## src/rtl/tile_reg_bank.sv

```systemverilog
// -----------------------------------------------------------------------------
// tile_reg_bank
//   Per-layer tile register bank for the tile renderer. The CPU writes a shadow
//   bank. On each frame start, an FSM copies shadow into the renderer-visible
//   active bank, one layer per cycle, so that register changes only take effect
//   between frames. The renderer gets a registered view of the active registers
//   of the selected layer.
//
//   Build option: TILE_REG_DOUBLE_BUFFER_EN
//     defined   - shadow bank + copy FSM (double buffered).
//     undefined - single bank. CPU writes and reads go to the active bank,
//                 busy is tied low, and swap_done is frame_start delayed by
//                 one cycle.
//
// Ports
//   clk, _reset          clock, asynchronous active-low reset
//   wr, wr_data, addr    CPU write ({layer, reg} address, one per cycle)
//   rd, rd_data, rd_valid
//                        CPU read. rd in cycle N gives rd_data/rd_valid in
//                        cycle N+1. rd_valid is simply rd delayed one cycle; it
//                        has no back-pressure. Out-of-range reads return 0
//                        with rd_valid=1.
//   frame_start          pulse requesting a shadow->active copy
//   busy, swap_done      copy in progress / single-cycle copy-finished pulse
//   layer_sel            renderer layer select
//   layer_regs           active registers of the selected layer (reg i at
//                        bits [(i+1)*DATA_WIDTH-1 : i*DATA_WIDTH])
//   layer_enabled        bit 0 of active reg 0 of the selected layer
// -----------------------------------------------------------------------------
module tile_reg_bank #(
    parameter int NUM_LAYERS = 4,
    parameter int NUM_REGS   = 8,
    parameter int DATA_WIDTH = 16,
    parameter int LAYER_BITS = 2,
    parameter int REG_BITS   = 3
) (
    input  logic                             clk,
    input  logic                             _reset,
    input  logic                             wr,
    input  logic                             rd,
    input  logic [LAYER_BITS+REG_BITS-1:0]   addr,
    input  logic [DATA_WIDTH-1:0]            wr_data,
    output logic [DATA_WIDTH-1:0]            rd_data,
    output logic                             rd_valid,
    input  logic                             frame_start,
    output logic                             busy,
    output logic                             swap_done,
    input  logic [LAYER_BITS-1:0]            layer_sel,
    output logic [NUM_REGS*DATA_WIDTH-1:0]   layer_regs,
    output logic                             layer_enabled
);

    logic [LAYER_BITS-1:0]          w_layer;
    logic [REG_BITS-1:0]            w_reg;
    logic                           w_in_range;
    logic                           w_wr_hit;
    logic                           w_sel_valid;
    logic [DATA_WIDTH-1:0]          w_rd_src;
    logic [DATA_WIDTH-1:0]          w_active_nxt [NUM_LAYERS][NUM_REGS];
    logic [NUM_REGS*DATA_WIDTH-1:0] w_view;

    logic [DATA_WIDTH-1:0]          r_active [NUM_LAYERS][NUM_REGS];
    logic [DATA_WIDTH-1:0]          r_rd_data;
    logic                           r_rd_valid;
    logic [NUM_REGS*DATA_WIDTH-1:0] r_layer_regs;
    logic                           r_layer_enabled;

    assign w_layer     = addr[LAYER_BITS+REG_BITS-1:REG_BITS];
    assign w_reg       = addr[REG_BITS-1:0];
    assign w_in_range  = (int'(w_layer) < NUM_LAYERS) && (int'(w_reg) < NUM_REGS);
    assign w_wr_hit    = wr && w_in_range;
    assign w_sel_valid = int'(layer_sel) < NUM_LAYERS;

`ifdef TILE_REG_DOUBLE_BUFFER_EN
    typedef enum logic [1:0] {ST_IDLE, ST_COPY, ST_DONE} state_t;

    state_t                r_state;
    logic [LAYER_BITS-1:0] r_k;
    logic                  r_pending;
    logic                  r_busy;
    logic                  r_swap_done;
    logic [DATA_WIDTH-1:0] r_shadow [NUM_LAYERS][NUM_REGS];

    // Copy FSM. busy/swap_done are registered alongside the state so that
    // busy mirrors COPY and swap_done mirrors DONE.
    always_ff @(posedge clk or negedge _reset) begin
        if (!_reset) begin
            r_state     <= ST_IDLE;
            r_k         <= '0;
            r_pending   <= 1'b0;
            r_busy      <= 1'b0;
            r_swap_done <= 1'b0;
        end else begin
            case (r_state)
                ST_IDLE: begin
                    r_swap_done <= 1'b0;
                    if (frame_start) begin
                        r_state <= ST_COPY;
                        r_k     <= '0;
                        r_busy  <= 1'b1;
                    end
                end
                ST_COPY: begin
                    if (frame_start) r_pending <= 1'b1;
                    if (int'(r_k) == NUM_LAYERS - 1) begin
                        r_state     <= ST_DONE;
                        r_busy      <= 1'b0;
                        r_swap_done <= 1'b1;
                    end else begin
                        r_k <= r_k + LAYER_BITS'(1);
                    end
                end
                ST_DONE: begin
                    r_swap_done <= 1'b0;
                    // A request pending from COPY, or one arriving right now,
                    // restarts the copy without passing through IDLE.
                    if (r_pending || frame_start) begin
                        r_pending <= 1'b0;
                        r_state   <= ST_COPY;
                        r_k       <= '0;
                        r_busy    <= 1'b1;
                    end else begin
                        r_state <= ST_IDLE;
                    end
                end
                default: r_state <= ST_IDLE;
            endcase
        end
    end

    always_ff @(posedge clk or negedge _reset) begin
        if (!_reset) begin
            for (int l = 0; l < NUM_LAYERS; l++)
                for (int r = 0; r < NUM_REGS; r++)
                    r_shadow[l][r] <= '0;
        end else if (w_wr_hit) begin
            r_shadow[w_layer][w_reg] <= wr_data;
        end
    end

    // Layer r_k is loaded from shadow while copying. A write hitting that
    // layer in the same cycle is forwarded so active matches the new shadow.
    always_comb begin
        for (int l = 0; l < NUM_LAYERS; l++) begin
            for (int r = 0; r < NUM_REGS; r++) begin
                w_active_nxt[l][r] = r_active[l][r];
                if (r_state == ST_COPY && r_k == LAYER_BITS'(l)) begin
                    if (w_wr_hit && w_layer == LAYER_BITS'(l) && w_reg == REG_BITS'(r))
                        w_active_nxt[l][r] = wr_data;
                    else
                        w_active_nxt[l][r] = r_shadow[l][r];
                end
            end
        end
    end

    assign w_rd_src  = w_in_range ? r_shadow[w_layer][w_reg] : '0;
    assign busy      = r_busy;
    assign swap_done = r_swap_done;
`else
    logic r_swap_done;

    always_ff @(posedge clk or negedge _reset) begin
        if (!_reset) r_swap_done <= 1'b0;
        else         r_swap_done <= frame_start;
    end

    always_comb begin
        for (int l = 0; l < NUM_LAYERS; l++) begin
            for (int r = 0; r < NUM_REGS; r++) begin
                w_active_nxt[l][r] = r_active[l][r];
                if (w_wr_hit && w_layer == LAYER_BITS'(l) && w_reg == REG_BITS'(r))
                    w_active_nxt[l][r] = wr_data;
            end
        end
    end

    assign w_rd_src  = w_in_range ? r_active[w_layer][w_reg] : '0;
    assign busy      = 1'b0;
    assign swap_done = r_swap_done;
`endif

    // The renderer view samples next-state active contents so a layer updated
    // at the end of cycle M is already visible in cycle M+1.
    always_comb begin
        w_view = '0;
        if (w_sel_valid) begin
            for (int r = 0; r < NUM_REGS; r++)
                w_view[r*DATA_WIDTH +: DATA_WIDTH] = w_active_nxt[layer_sel][r];
        end
    end

    always_ff @(posedge clk or negedge _reset) begin
        if (!_reset) begin
            for (int l = 0; l < NUM_LAYERS; l++)
                for (int r = 0; r < NUM_REGS; r++)
                    r_active[l][r] <= '0;
            r_rd_data       <= '0;
            r_rd_valid      <= 1'b0;
            r_layer_regs    <= '0;
            r_layer_enabled <= 1'b0;
        end else begin
            for (int l = 0; l < NUM_LAYERS; l++)
                for (int r = 0; r < NUM_REGS; r++)
                    r_active[l][r] <= w_active_nxt[l][r];
            // Read samples pre-write storage, so a same-cycle write is not seen.
            r_rd_valid      <= rd;
            r_rd_data       <= rd ? w_rd_src : '0;
            r_layer_regs    <= w_view;
            r_layer_enabled <= w_view[0];
        end
    end

    assign rd_data       = r_rd_data;
    assign rd_valid      = r_rd_valid;
    assign layer_regs    = r_layer_regs;
    assign layer_enabled = r_layer_enabled;

endmodule

```

## config.mk

```make
export PLATFORM = ihp-sg13g2
export DESIGN_NAME = tile_reg_bank
export DESIGN_NICKNAME = d
export VERILOG_FILES = /design/src/rtl/tile_reg_bank.sv
export SDC_FILE = /design/constraint.sdc
export NUM_CORES = 1
export LEC_CHECK = 0
export BUFFER_PORTS_ARGS = -buffer_cell sg13g2_buf_2
export CAP_MARGIN = 20
export CELL_PAD_IN_SITES_DETAIL_PLACEMENT = 1
export CELL_PAD_IN_SITES_GLOBAL_PLACEMENT = 2
export CORE_ASPECT_RATIO = 1.1
export CORE_UTILIZATION = 47
export CTS_CLUSTER_SIZE = 5
export DETAILED_ROUTE_END_ITERATION = 8
export PLACE_DENSITY = 0.92
export RECOVER_POWER = 50
export SYNTH_ARGS = -nofsm -noshare
export SYNTH_HDL_FRONTEND = slang
export SYNTH_SLANG_ARGS = --single-unit
```

## constraint.sdc

```tcl
create_clock -name clk -period 1.65 [get_ports clk]
set_input_delay 0.33 -clock clk [delete_from_list [all_inputs] [get_ports clk]]
set_output_delay 0.33 -clock clk [all_outputs]
set_load 0.01 [all_outputs]
```

## ihp-sg13g2_excerpts/config.mk

```make
# From ihp-sg13g2/config.mk (excerpt)
# The design's config.mk overrides what is set with ?=.
export DONT_USE_CELLS += \
sg13g2_lgcp_1 \
sg13g2_sighold \
sg13g2_slgcp_1 \
sg13g2_dfrbp_2
export IO_PLACER_V ?= Metal2
export IO_PLACER_H ?= Metal3
export CORE_MARGIN ?= 17.5
export PLACE_DENSITY ?= 0.65
export MIN_ROUTING_LAYER    ?= Metal2
export MAX_ROUTING_LAYER    ?= Metal5
```

## ihp-sg13g2_excerpts/tech.lef

```lef
# From ihp-sg13g2/lef/sg13g2_tech.lef (excerpt)
LAYER Metal1
  TYPE ROUTING ;
  DIRECTION HORIZONTAL ;
  PITCH 0.42 ;
  WIDTH 0.16 ;
END Metal1
LAYER Metal2
  TYPE ROUTING ;
  DIRECTION VERTICAL ;
  PITCH 0.48 ;
  WIDTH 0.20 ;
END Metal2
LAYER Metal3
  TYPE ROUTING ;
  DIRECTION HORIZONTAL ;
  PITCH 0.42 ;
  WIDTH 0.20 ;
END Metal3
LAYER Metal4
  TYPE ROUTING ;
  DIRECTION VERTICAL ;
  PITCH 0.48 ;
  WIDTH 0.20 ;
END Metal4
LAYER Metal5
  TYPE ROUTING ;
  DIRECTION HORIZONTAL ;
  PITCH 0.42 ;
  WIDTH 0.20 ;
END Metal5
# From ihp-sg13g2/lef/sg13g2_stdcell.lef (excerpt)
SITE CoreSite
  CLASS CORE ;
  SIZE 0.48 BY 3.78 ;
END CoreSite
```

## ihp-sg13g2_excerpts/setRC.tcl

```tcl
# From ihp-sg13g2/setRC.tcl (excerpt)
# Resistance in kohm and capacitance in pF, per um of wire. Final timing uses extracted values instead.
set_layer_rc -layer Metal2 -resistance 2.53519E-03 -capacitance 1.69121E-04
set_layer_rc -layer Metal3 -resistance 1.54329E-03 -capacitance 1.82832E-04
set_layer_rc -layer Metal4 -resistance 6.31424E-04 -capacitance 1.66454E-04
set_layer_rc -layer Metal5 -resistance 6.84051E-04 -capacitance 8.57431E-05
set_wire_rc -signal -resistance 2.07259E-03 -capacitance 1.73072E-04
set_wire_rc -clock -resistance 2.48603E-03 -capacitance 1.44812E-04
```

## ihp-sg13g2_excerpts/cells.lib

```liberty
/* Parts of the Liberty data used for synthesis and timing (excerpt, values as in the source). It
   holds, for a selection of cell families, the type with the most total area after synthesis of run
   1. It also covers part of the worst setup path after layout of run 1. Delay tables are given for
   some arcs of that path, cut to the rows and columns near its slews and loads. Further tables are
   examples, with their first few index points only. Everything else is left out. */
/* ihp-sg13g2/lib/sg13g2_stdcell_typ_1p20V_25C.lib */
library (sg13g2_stdcell_typ_1p20V_25C) {
  delay_model : table_lookup;
  capacitive_load_unit (1,pf);
  leakage_power_unit : "1pW";
  time_unit : "1ns";
  voltage_unit : "1V";
  input_threshold_pct_fall : 50;
  input_threshold_pct_rise : 50;
  nom_temperature : 25;
  nom_voltage : 1.2;
  output_threshold_pct_fall : 50;
  output_threshold_pct_rise : 50;
  slew_lower_threshold_pct_fall : 20;
  slew_lower_threshold_pct_rise : 20;
  slew_upper_threshold_pct_fall : 80;
  slew_upper_threshold_pct_rise : 80;
  operating_conditions (sg13g2_stdcell_typ_1p20V_25C) {
    process : 1;
    temperature : 25;
    voltage : 1.2;
  }
  power_lut_template (POWER_7x7ds1) {
    variable_1 : input_transition_time;
    variable_2 : total_output_net_capacitance;
  }
  lu_table_template (TIMING_DELAY_7x7ds1) {
    variable_1 : input_net_transition;
    variable_2 : total_output_net_capacitance;
  }
  power_lut_template (passive_POWER_7x1ds1) {
    variable_1 : input_transition_time;
  }
  cell (sg13g2_a221oi_1) {
    area : 14.5152;
    cell_leakage_power : 157.856;
    pin (Y) {
      direction : "output";
      function : "!((A1*A2)+(B1*B2)+C1)";
    }
    pin (A1) {
      direction : "input";
      capacitance : 0.00296655;
    }
    pin (A2) {
      direction : "input";
      capacitance : 0.00300247;
    }
    pin (B1) {
      direction : "input";
      capacitance : 0.00292453;
    }
    pin (B2) {
      direction : "input";
      capacitance : 0.00302059;
    }
    pin (C1) {
      direction : "input";
      capacitance : 0.0028559;
    }
  }
  cell (sg13g2_buf_1) {
    area : 7.2576;
    pin (X) {
      direction : "output";
      function : "A";
      timing () {
        related_pin : "A";
        timing_sense : positive_unate;
        timing_type : combinational;
        cell_rise (TIMING_DELAY_7x7ds1) {
          index_1 ("0.0186, 0.0966, 0.174, 0.3294");
          index_2 ("0.0234, 0.039, 0.0648, 0.108");
          values ( \
            "0.115315, 0.158891, 0.230819, 0.350969", \
            "0.149228, 0.192875, 0.26469, 0.385024", \
            "0.170779, 0.214343, 0.286279, 0.406452", \
            "0.202704, 0.246186, 0.317797, 0.437829" \
          );
        }
      }
    }
    pin (A) {
      direction : "input";
      capacitance : 0.00226339;
    }
  }
  cell (sg13g2_buf_8) {
    area : 23.5872;
    cell_leakage_power : 692.69;
    pin (X) {
      direction : "output";
      function : "A";
    }
    pin (A) {
      direction : "input";
      capacitance : 0.00856578;
    }
  }
  cell (sg13g2_dfrbpq_1) {
    area : 48.9888;
    cell_leakage_power : 510.516;
    pin (Q) {
      direction : "output";
      function : "IQ";
    }
    pin (CLK) {
      direction : "input";
      capacitance : 0.00276968;
      internal_power () {
        rise_power (passive_POWER_7x1ds1) {
          index_1 ("0.0186, 0.0966, 0.174");
          values ( \
            "0.0110468, 0.0106605, 0.0106869" \
          );
        }
      }
    }
    pin (D) {
      direction : "input";
      capacitance : 0.00141962;
    }
    pin (RESET_B) {
      direction : "input";
      capacitance : 0.00508666;
    }
    ff (IQ,IQN) {
      clear : "RESET_B'";
      clocked_on : "CLK";
      next_state : "D";
    }
  }
  cell (sg13g2_mux2_1) {
    area : 18.144;
    cell_leakage_power : 246.339;
    pin (X) {
      direction : "output";
      function : "(!S*A0)+(S*A1)";
      internal_power () {
        related_pin : "S";
        rise_power (POWER_7x7ds1) {
          index_1 ("0.0186, 0.0966, 0.174");
          index_2 ("0.001, 0.0234, 0.039");
          values ( \
            "0.00907677, 0.00945737, 0.00948487", \
            "0.00898543, 0.00934673, 0.00940513", \
            "0.00895423, 0.00924473, 0.00930633" \
          );
        }
      }
    }
    pin (A0) {
      direction : "input";
      capacitance : 0.00278055;
    }
    pin (A1) {
      direction : "input";
      capacitance : 0.00288461;
    }
    pin (S) {
      direction : "input";
      capacitance : 0.00505031;
    }
  }
  cell (sg13g2_mux4_1) {
    area : 38.1024;
    pin (X) {
      direction : "output";
      function : "(A0*(!S0*!S1))+(A1*(S0*!S1))+(A2*(!S0*S1))+(A3*(S0*S1))";
      timing () {
        related_pin : "A3";
        timing_sense : positive_unate;
        timing_type : combinational;
        cell_fall (TIMING_DELAY_7x7ds1) {
          index_1 ("0.0186, 0.0966");
          index_2 ("0.001, 0.0234");
          values ( \
            "0.171646, 0.252591", \
            "0.202228, 0.283032" \
          );
        }
      }
    }
    pin (A0) {
      direction : "input";
      capacitance : 0.0027824;
    }
    pin (A1) {
      direction : "input";
      capacitance : 0.00275974;
    }
    pin (A2) {
      direction : "input";
      capacitance : 0.00278105;
    }
    pin (A3) {
      direction : "input";
      capacitance : 0.00284281;
    }
    pin (S0) {
      direction : "input";
      capacitance : 0.00824878;
    }
    pin (S1) {
      direction : "input";
      capacitance : 0.00501805;
    }
  }
  cell (sg13g2_nand4_1) {
    area : 10.8864;
    pin (Y) {
      direction : "output";
      function : "!(A*B*C*D)";
      timing () {
        related_pin : "B";
        timing_sense : negative_unate;
        timing_type : combinational;
        cell_fall (TIMING_DELAY_7x7ds1) {
          index_1 ("0.0966, 0.174, 0.3294");
          index_2 ("0.001, 0.0234, 0.039");
          values ( \
            "0.0971045, 0.281225, 0.404159", \
            "0.115536, 0.311595, 0.435433", \
            "0.142168, 0.366828, 0.495835" \
          );
        }
      }
    }
    pin (A) {
      direction : "input";
      capacitance : 0.00287103;
    }
    pin (B) {
      direction : "input";
      capacitance : 0.00301034;
    }
    pin (C) {
      direction : "input";
      capacitance : 0.00302907;
    }
    pin (D) {
      direction : "input";
      capacitance : 0.00299934;
    }
  }
  cell (sg13g2_nor2_1) {
    area : 7.2576;
    pin (Y) {
      direction : "output";
      function : "!(A+B)";
      timing () {
        related_pin : "B";
        timing_sense : negative_unate;
        timing_type : combinational;
        cell_rise (TIMING_DELAY_7x7ds1) {
          index_1 ("0.0186, 0.0966");
          index_2 ("0.001, 0.0234");
          values ( \
            "0.0354437, 0.167884", \
            "0.0583183, 0.203188" \
          );
        }
      }
    }
    pin (A) {
      direction : "input";
      capacitance : 0.00304068;
    }
    pin (B) {
      direction : "input";
      capacitance : 0.00291906;
    }
  }
}
```

Yosys cells after proc, flatten, opt, wreduce, memory -nomap -nowiden
Index checks and enable logic that the tools add are counted.
- memory bits (read-only): 0
- bits of input ports: 28
- bits in registers: 659
- memories: 0
- RAM bits: 0
- bits in latches: 0
- reductions and logical operators: 38
- equal/unequal tests: 10
- multiply operators: 0
- bitwise operators: 3
- $add $sub $neg: 0
- muxes and demuxes: 42
- div/mod/pow operators: 0
- $lt $le $gt $ge: 3
- shifts and indexed selects: 0
- operator list (operator ; count):
    16-bit two-way mux ; 35
    128-bit binary-select mux with 2-bit select ; 2
    128-bit two-way mux ; 4
    16-bit binary-select mux with 3-bit select ; 1
    1-bit logical AND ; 36
    3-bit == test, second input constant ; 4
    3-bit by 2-bit == test with 1-bit output, second input constant ; 2
    3-bit >= comparator, second input constant ; 2
    2-bit NOT with 3-bit output ; 2
    2-bit == test, second input constant ; 2
    4-bit >= comparator, second input constant ; 1
    3-bit NOT with 4-bit output ; 1
    3-bit by 1-bit == test with 1-bit output, second input constant ; 1
    3-bit zero test ; 1
    2-bit by 1-bit == test with 1-bit output, second input constant ; 1
    2-bit zero test ; 1

Depth between registers and ports, before layout
Gate-level depths: netlist of run 1.
- depth after elaboration: 8
- gate-level depth with buffers: 9
- depth with buffers taken out: 4

Least setup slack after synthesis of run 1
Ideal clock, no wire load.
- kind: input port to flip-flop
- start: input port addr[1]
- end: register r_layer_regs[21], in the netlist layer_regs[21]
- data arrival time: 1.269 ns
- slack: 0.256 ns
- stages: 8
- path through: buf_8 > buf_8 > nand2b_2 > nor3_1 > buf_4 > buf_8 > mux2_1 > mux4_1
- RTL lines (element ; RTL line ; text):
    start: declaration ; 41 ; input logic [LAYER_BITS+REG_BITS-1:0] addr,
    end signal: assignment ; 209 ; r_layer_regs <= w_view;
    end: declaration ; 65 ; logic [NUM_REGS*DATA_WIDTH-1:0] r_layer_regs;

Use of the excerpt's cells after synthesis of run 1
- cells by type (cell type ; count ; total area (µm²)):
    dfrbpq_1 ; 658 ; 32234.6
    mux2_1 ; 548 ; 9942.9
    mux4_1 ; 224 ; 8534.9
    buf_8 ; 43 ; 1014.2
    buf_1 ; 103 ; 747.5
    a221oi_1 ; 24 ; 348.4
    nand4_1 ; 5 ; 54.4
    nor2_1 ; 3 ; 21.8
    other types (24) ; 332 ; 3682.2
    all cells ; 1940 ; 56581.1

Worst setup path after layout of run 1, arc by arc
With extracted wires. A load is pins plus wire; the timer also models wire resistance, so a delay can differ from the table's value at that load.
- kind: input port to flip-flop
- input arrival: 0.3300 ns
- arc by arc (cell type ; timing arc ; edge in and out ; input wire delay (ns) ; input transition (ns) ; fanout ; output load (pF) ; arc delay (ns) ; output arrival (ns)):
    buf_1 ; A to X ; rise to rise ; 0.0006 ; 0.0011 ; 8 ; 0.0448 ; 0.1669 ; 0.4974
    nand4_1 ; B to Y ; rise to fall ; 0.0008 ; 0.1874 ; 1 ; 0.0034 ; 0.1392 ; 0.6374
    dlygate4sd2_1 ; A to X ; fall to fall ; 0.0000 ; 0.0941 ; 4 ; 0.0166 ; 0.2724 ; 0.9098
    nor2_1 ; B to Y ; fall to rise ; 0.0003 ; 0.0647 ; 1 ; 0.0039 ; 0.0668 ; 0.9769
    buf_1 ; A to X ; rise to rise ; 0.0000 ; 0.0575 ; 7 ; 0.0705 ; 0.2618 ; 1.2388
    buf_1 ; A to X ; rise to rise ; 0.0030 ; 0.2906 ; 3 ; 0.0266 ; 0.2036 ; 1.4453
    mux2_1 ; S to X ; rise to fall ; 0.0004 ; 0.1160 ; 2 ; 0.0112 ; 0.2072 ; 1.6530
    mux4_1 ; A3 to X ; fall to fall ; 0.0001 ; 0.0594 ; 1 ; 0.0034 ; 0.1964 ; 1.8495
- data arrival time: 1.8495 ns
- required time: 1.9317 ns
- slack: 0.0822 ns

==> impl_metrics.ini, run 1 <==
[outcome]
run_status = complete, but fails checks
failed_checks = max-fanout violations

[sta]
rsz0062_at_grt = false
number_of_max_fanout_violations_in_the_final_report = 1
fin_crit_ps = 1568
final.setup_skew_ps = 16.36
final_max_slew_violation_count = 0
max-slew-margin-rel_pct = 83.21
fmax_mhz = 637.8
fin_hold_ws_ps = 242.0
fin_tns_setup_ps = 0
final_critical_path_setup_slack_ps = 82.18
timing.final.hold_violations = 0
post-route-period-util_pct = 95.02
worst-slew-pin-transition_ps = 420.9
setup-violations-final = 0

[placement]
preCtsSetupSlack_ps = -226.5
place_hpwl_um = 96370
io_buffers = 174
finalWeightedCongestion = 0.5125
place_inst = 2384
placed_area_um2 = 60990

[cells_and_area]
synthToLayoutAreaGrowth_pct = 21.68
fin_area_um2 = 68850
design.final.nets = 2597
drive_above_1_share_pct = 22.01
final-seq-area_um2 = 32230
stdcell_count = 2572
fill_cell_total_of_the_finished_layout = 6214
n_antenna_cell = 0
postLayoutCoreUtil_pct = 58.06
multi_input_area_um2 = 21410

[detailed_routing]
wirelength_um = 139100
antenna_nets_post_route = 0
wl_per_cell_um = 54.08
drt_iter0_drc = 1275
routed_via_count_divided_by_cell_count = 8.029
drc = 0
drt_pass1_iterations = 5
dr_total_vias = 20651

[critical_path]
critical_path.most_common_cell = sg13g2_buf_1
end_kind = flop
setup_slack_on_the_worst_flop_to_flop_path_ps = 490
cp.required_ps = 1930
critical_path.reg2reg.endpoint = rd_data[0]
crit_path_max_incr_delay_ps = 270
critPathKind = in -> reg
cp-start-kind = input port
worst_reg2reg_path_depth = 5
critical_path.cell_chain = buf_1 > nand4_1 > dlygate4sd2_1 > nor2_1 > buf_1 > buf_1 > mux2_1 > mux4_1
crit_path_top_delay_cell = sg13g2_dlygate4sd2_1
worst-endpoint-arrival_ps = 1850
cp_max_fo = 8
regToRegStartpoint = r_active[64]

[clocking]
cts.htree.levels = 5
clk_latency_ps = 410
max_clock_buf_depth = 4
clk_pin_slew_worst_paths_ps = 20
cts_tree = done
cts-root-buf = sg13g2_buf_16
numCtsBuffers = 181
cts_num_sinks = 658
postCtsSetupRepairBufs = 0

[logic_synthesis]
synthesis.nets = 1968
synth_top_flop_cell = sg13g2_dfrbpq_1
synth_seq_cells = 658
synth.cells.most_frequent = sg13g2_dfrbpq_1, sg13g2_mux2_1, sg13g2_mux4_1
cell_count_after_synthesis = 1940
netlist-cell-type-count = 32
post-synth-top-area-cell = sg13g2_dfrbpq_1
synthDominantCellAreaShare_pct = 56.97
sequential_to_total_area_share_from_yosys_stat_pct = 56.97
synth.avg_cell_area_um2 = 29.17
yosys-top-cells-area = sg13g2_dfrbpq_1, sg13g2_mux2_1, sg13g2_mux4_1, sg13g2_buf_8, sg13g2_buf_1
yosys_warning_count = 1
synth.cell_area_um2 = 56580
yosys.cell_count.top_type = sg13g2_dfrbpq_1

[worst_hold_path]
timing.hold.worst.class = in -> reg
hold_start = wr_data[12]
hold_path_end = r_active[236]
worstHoldPathCells = 2

[power]
peakVddDrop_mv = 8.186
powerDensity_nw_per_um2 = 806.0
leakagePower_nw = 3546
power.total_mw = 55.49

[floorplan]
die_h_um = 398.9
well_tap_count = 0
core_area_um2 = 118600
floorplan.io_pins = 176
initial_utilization_pct = 47.71
die_area_um2 = 145900
placementRows = 95
chipWidth_um = 365.8

[global_routing]
pin_count_of_the_biggest_net_entering_global_routing = 17
globalRouteOverflowTotal = 0
grt.total_usage_pct = 12.28
via_count_of_the_first_global_routing_pass = 22163
first_pass_grt_wire_length_um = 201700
number_of_antenna_violations_at_the_first_check_in_global_routing = 1

[run]
drv.max_cap_violation_count = 0
[area by class of cell]
type | instances | share of cell area [%]
Multi-Input combinational cell | 1044 | 31.10
Sequential cell | 658 | 46.82
Timing Repair Buffer | 679 | 9.838
Inverter | 4 | 0.03162
Clock inverter | 1 | 0.01054
Tie cell | 1 | 0.01054
Clock buffer | 185 | 12.19
[cell families after synthesis]
group,Yosys count,synth area share [%]
DFF,658,56.97
other,1,0.01283
and+or+nand+nor,180,3.191
buffers and inverters,237,5.137
AOI/OAI and AO/OA,82,1.679
muxes,782,33.01
[critical path: cells and delay by family]
| family | cells | cell delay [ps] |
|---|---|---|
| buffers and inverters | 4 | 900 |
| and+or+nand+nor | 2 | 210 |
| muxes | 2 | 410 |
[state kept, by name, indices dropped and copies added, names as in the netlist]
signal / count
layer_regs: 128
rd_valid: 1
rd_data: 16
swap_done: 1
r_active: 512
[worst max-delay path by stage]
stage / to / startpoint
floorplan: layer_regs[21] / addr[1]
global placement: rd_data[0] / addr[1]
detailed placement: rd_data[0] / addr[1]
CTS: rd_data[0] / addr[1]
global route: layer_regs[55] / addr[4]
finish: layer_regs[100] / addr[4]
[placed cells by master (no fill, tap or decap), types with 5 or more instances in the layout]
cell	instances
sg13g2_and2_1	26
sg13g2_mux2_2	10
sg13g2_and3_1	24
sg13g2_a22oi_1	26
sg13g2_buf_4	54
sg13g2_buf_2	253
sg13g2_nand2_1	27
sg13g2_mux4_1	224
sg13g2_a21oi_1	24
sg13g2_nor4_1	25
sg13g2_buf_8	50
sg13g2_dfrbpq_1	658
sg13g2_a21o_1	8
sg13g2_mux2_1	548
sg13g2_buf_1	315
sg13g2_nand3_1	10
sg13g2_buf_16	189
sg13g2_nand4_1	5
sg13g2_nor3_1	12
sg13g2_a221oi_1	24
sg13g2_nand2b_1	32
[power by group]
part           internal (mW)  switching (mW)
Clock                   16.3            6.40
Combinational           3.16            2.76
Sequential              25.8            1.14
[layer usage]
layer | global-route usage [%] | up-vias | wire [um]
Metal5 | 0 | - | 0
Metal4 | 0.3911 | 0 | 5253
Metal3 | 18.30 | 679 | 57190
Metal2 | 31.61 | 10584 | 76660
Metal1 | - | 9388 | -
[what timing repair did]
action,CTS,global route
hold endpoints to repair,2,0
hold buffers,2,0
gates resized for setup,0,0
Power figures use the tool's default switching activity.
==> run 2: changes to the inputs <==
Settings changed: RECOVER_POWER 50 to default.
==> impl_metrics.ini, run 2 (synthesis gave the netlist of run 1 again) <==
[clocking]
cts_num_sinks = 658
max_clock_buf_depth = 4
clk_latency_ps = 410
numCtsBuffers = 181
postCtsSetupRepairBufs = 0
post_cts_resize_count = 0
cts_tree = done
cts.htree.levels = 5
clk_pin_slew_worst_paths_ps = 20
cts-root-buf = sg13g2_buf_16
ctsHoldBuffers = 2

[cells_and_area]
n_antenna_cell = 0
design.final.nets = 2597
synthToLayoutAreaGrowth_pct = 22.68
most_used_cells_in_the_layout_excluding_fill_and_tap_cells = sg13g2_dfrbpq_1, sg13g2_mux2_1, sg13g2_buf_2
drive_above_1_share_pct = 25.12
largest_register_ffs = 512
stdcell_count = 2572
layout.cells.most_common = sg13g2_dfrbpq_1
max_flop_register = r_active

[critical_path]
critical_path.cell_chain = buf_2 > buf_1 > buf_2 > buf_2 > buf_1 > mux4_1 > a22oi_1 > a221oi_1
cp_max_fo = 8
worst-endpoint-arrival_ps = 1670
cp-start-kind = input port
crit_path_max_incr_delay_ps = 290
end_kind = flop
worst_reg2reg_path_depth = 5
critical_path.reg2reg.endpoint = rd_data[0]
regToRegStartpoint = r_active[64]
critical_path.most_common_cell = sg13g2_buf_2
cp.required_ps = 1860
setup_slack_on_the_worst_flop_to_flop_path_ps = 490
crit_path_top_delay_cell = sg13g2_a221oi_1
critPathKind = in -> reg

[sta]
number_of_max_fanout_violations_in_the_final_report = 1
fin_crit_ps = 1461
timing.final.hold_violations = 0
final.setup_skew_ps = 16.16
max-slew-margin-rel_pct = 83.30
fmax_mhz = 684.5
worst-slew-pin-transition_ps = 418.8
setup-violations-final = 0
rsz0062_at_grt = false
post-route-period-util_pct = 88.55
final_max_slew_violation_count = 0

[global_routing]
pin_count_of_the_biggest_net_entering_global_routing = 17
globalRouteOverflowTotal = 0
grt.metal2_usage_pct = 31.61
number_of_antenna_violations_at_the_first_check_in_global_routing = 1
first_pass_grt_wire_length_um = 201700
metal3_usage_pct = 18.30
gr-max-usage-layer = Metal2
metal4_layer_usage_reported_by_global_route_pct = 0.3911
via_count_of_the_first_global_routing_pass = 22163
grt.total_usage_pct = 12.28

[power]
share_seq_of_total_power_pct = 48.4
power.switching_mw = 10.29
leakagePower_nw = 3530
power.total_mw = 55.52
p_int_mw = 45.23
peakVddDrop_mv = 8.203
power_switching_share_pct = 18.53
power.share.combinational_pct = 10.8
powerDensity_nw_per_um2 = 799.8
share_clk_of_total_power_pct = 40.8

[detailed_routing]
wl_per_cell_um = 54.05
wirelength_um = 139000
routed_via_count_divided_by_cell_count = 8.010
drt_iter0_drc = 1367
drc = 0
drt_pass1_iterations = 5
dr_total_vias = 20601
antenna_nets_post_route = 0

[floorplan]
die_area_um2 = 145900
well_tap_count = 0
core_area_um2 = 118600
die_h_um = 398.9
chipWidth_um = 365.8
initial_utilization_pct = 47.71
placementRows = 95
floorplan.io_pins = 176

[run]
drv.max_cap_violation_count = 0

[placement]
place_hpwl_um = 96370
place_inst = 2384
finalWeightedCongestion = 0.5125
io_buffers = 174

[outcome]
failed_checks = max-fanout violations
run_status = complete, but fails checks

[worst_hold_path]
worstHoldPathCells = 2
timing.hold.worst.class = in -> reg
hold_start = wr_data[5]
hold_path_end = r_active[69]
==> run 2: changes by cell type in the layout (fill, tap and decap cells not counted), sizes merged <==
cell / change
buf: +1
dlygate4sd2: -1
==> run 2: worst max path at each step <==
stage,start,endpoint,slack (ps)
finish,addr[4],rd_data[15],190
global route,addr[3],rd_data[9],190
CTS,addr[1],rd_data[0],240
detailed placement,addr[1],rd_data[0],-230
global placement,addr[1],rd_data[0],-130
floorplan,addr[1],layer_regs[21],260
==> run 2: worst max-delay path, delay by kind of cell <==
family                 cells  cell delay, ps
muxes                      1             130
AOI/OAI and AO/OA          2             390
buffers and inverters      5             820
==> run 2: through the flow <==
stage	util [%]	setup WS [ps]	setup TNS (ps)	cell area [um2]	hold slack, ps
global placement	51.41	-134.7	-738.2	60970	320.0
global route	58.54	185.2	0	69420	170.1
CTS	58.54	237.6	0	69420	174.3
floorplan	-	255.5	0	56580	310.0
finish	58.54	189.0	0	69420	240.3
detailed placement	51.43	-226.5	-2168	60990	323.9
==> run 2: layout make-up <==
cell class / instances / area [um2]
clock buffer: 185 / 8392
clock inverter: 1 / 7.258
fill: 6157 / 49170
inverter: 4 / 21.77
multi-input combinational: 1044 / 21430
sequential: 658 / 32230
tie: 1 / 7.258
timing repair buffer: 679 / 7321
==> run 2: power groups by stage <==
stage	Combinational [mW]	Sequential, mW	Clock [mW]
2_1_floorplan	3.47	26.7	0
3_3_place_gp	5.58	26.8	0
3_5_place_dp	5.79	26.9	0
4_1_cts	5.98	26.9	22.6
5_1_grt	6.37	27.1	23.4
6_report	5.97	26.9	22.7
==> run 2: metal layers <==
metal | wire (um) | vias to the layer above | part of all wire [%]
Metal2 | 76910 | 10584 | 55
Metal3 | 57080 | 632 | 41
Metal1 | - | 9381 | -
Metal4 | 5006 | 4 | 3.6
Metal5 | 33 | - | 0.024
==> run 3: changes to the inputs <==
Settings changed: PLACE_DENSITY 0.92 to default, PLACE_DENSITY_LB_ADDON from default to 0.1, SLEW_MARGIN from default to 15.
==> impl_metrics.ini, run 3 (synthesis gave the netlist of run 1 again) <==
[outcome]
run_status = complete, but fails checks
failed_checks = max-fanout violations

[cells_and_area]
n_antenna_cell = 0
largest_register_ffs = 512
design.final.nets = 2631
fill_cell_total_of_the_finished_layout = 6103
fin_area_um2 = 69970
synthToLayoutAreaGrowth_pct = 23.66
drive_above_1_share_pct = 24.94
most_used_cells_in_the_layout_excluding_fill_and_tap_cells = sg13g2_dfrbpq_1, sg13g2_mux2_1, sg13g2_buf_2
final-seq-area_um2 = 32230
stdcell_count = 2606
max_flop_register = r_active
layout.cells.most_common = sg13g2_dfrbpq_1
multi_input_area_um2 = 21430

[power]
share_clk_of_total_power_pct = 40.9
leakagePower_nw = 3532
power.total_mw = 55.04
p_int_mw = 45.25
peakVddDrop_mv = 16.74
power.switching_mw = 9.780
powerDensity_nw_per_um2 = 786.6
power_switching_share_pct = 17.77
power.share.combinational_pct = 10.5
share_seq_of_total_power_pct = 48.6

[critical_path]
cpLargestDelayFamily = buffers and inverters
critical_path.cell_chain = buf_2 > buf_1 > buf_2 > nand3b_1 > buf_2 > a21oi_1 > nor4_1 > buf_2 > a221oi_1
end_kind = flop
crit_path_max_incr_delay_ps = 390
cp.required_ps = 1900
crit_path_top_delay_cell = sg13g2_nor4_1
critical_path.most_common_cell = sg13g2_buf_2
worst-endpoint-arrival_ps = 1680
crit_buf_inv = 5
critPathKind = in -> reg
cp-start-kind = input port
cp_max_fo = 8

[clocking]
post_cts_resize_count = 0
cts.htree.levels = 5
postCtsSetupRepairBufs = 0
ctsHoldBuffers = 2
clk_pin_slew_worst_paths_ps = 20
max_clock_buf_depth = 4
cts_tree = done
clk_latency_ps = 400
cts-root-buf = sg13g2_buf_16
cts_num_sinks = 658
numCtsBuffers = 181

[sta]
rsz0062_at_grt = false
fmax_mhz = 701.6
number_of_max_fanout_violations_in_the_final_report = 1
post-route-period-util_pct = 86.38
final_max_slew_violation_count = 0
fin_tns_setup_ps = 0
final_critical_path_setup_slack_ps = 224.6
timing.final.hold_violations = 0
final.setup_skew_ps = 14.10
fin_crit_ps = 1425
max-slew-margin-rel_pct = 81.78
setup-violations-final = 0
worst-slew-pin-transition_ps = 456.8

[worst_hold_path]
timing.hold.worst.class = in -> reg

[global_routing]
pin_count_of_the_biggest_net_entering_global_routing = 17
number_of_antenna_violations_at_the_first_check_in_global_routing = 3
first_pass_grt_wire_length_um = 189700
grt.total_usage_pct = 11.52
globalRouteOverflowTotal = 0
via_count_of_the_first_global_routing_pass = 21988

[detailed_routing]
antenna_nets_post_route = 0
dr_total_vias = 19328
drt_iter0_drc = 856
drc = 0
drt_pass1_iterations = 4
wirelength_um = 130400
routed_via_count_divided_by_cell_count = 7.417
wl_per_cell_um = 50.04

[floorplan]
floorplan.io_pins = 176
die_h_um = 398.9
chipWidth_um = 365.8
initial_utilization_pct = 47.71
die_area_um2 = 145900
well_tap_count = 0
core_area_um2 = 118600
placementRows = 95

[placement]
place_hpwl_um = 97620
preCtsSetupSlack_ps = -164.0
finalWeightedCongestion = 0.4892
io_buffers = 174
place_inst = 2418
placed_area_um2 = 61540

[run]
drv.max_cap_violation_count = 0
[run 3: area by class of cell]
type | instances | area share (%)
Tie cell | 1 | 0.01037
Multi-Input combinational cell | 1044 | 30.63
Clock inverter | 1 | 0.01037
Inverter | 4 | 0.03112
Sequential cell | 658 | 46.07
Timing Repair Buffer | 713 | 11.25
Clock buffer | 185 | 11.99
[run 3: power by group through the flow]
| stage | sequential, mW | combinational (mW) | clock, mW |
|---|---|---|---|
| after detailed placement | 26.9 | 5.76 | 0 |
| final | 26.8 | 5.76 | 22.5 |
| after global routing | 27.0 | 6.22 | 23.3 |
| after floorplan | 26.7 | 3.47 | 0 |
| after CTS | 26.8 | 5.84 | 22.6 |
| after global placement | 26.8 | 5.66 | 0 |
[run 3: final timing paths]
path / from / end / slack (ps) / cells after the start
max in group asynchronous: _reset / r_active[300] / 830 / 5
max reg2reg: r_active[76] / rd_data[12] / 440 / 5
min in group asynchronous: _reset / layer_regs[20] / 250 / 2
min: wr_data[6] / r_active[486] / 200 / 2
max: addr[0] / rd_data[12] / 220 / 9
min reg2reg: r_active[431] / r_active[431] / 330 / 1
[run 3: stage by stage]
step / util (%) / hold WS [ps]
detailed placement: 51.89 / 323.8
CTS: 59.00 / 90.41
global route: 59.00 / 110.9
floorplan: - / 310.0
global placement: 51.89 / 320.4
finish: 59.00 / 200.7
[run 3: metal layers]
layer / routed length, um / global-route usage [%] / vias to the layer above
Metal1: - / - / 9425
Metal5: 70 / 0 / -
Metal3: 57680 / 18.51 / 179
Metal2: 71060 / 28.17 / 9717
Metal4: 1600 / 0.1941 / 7
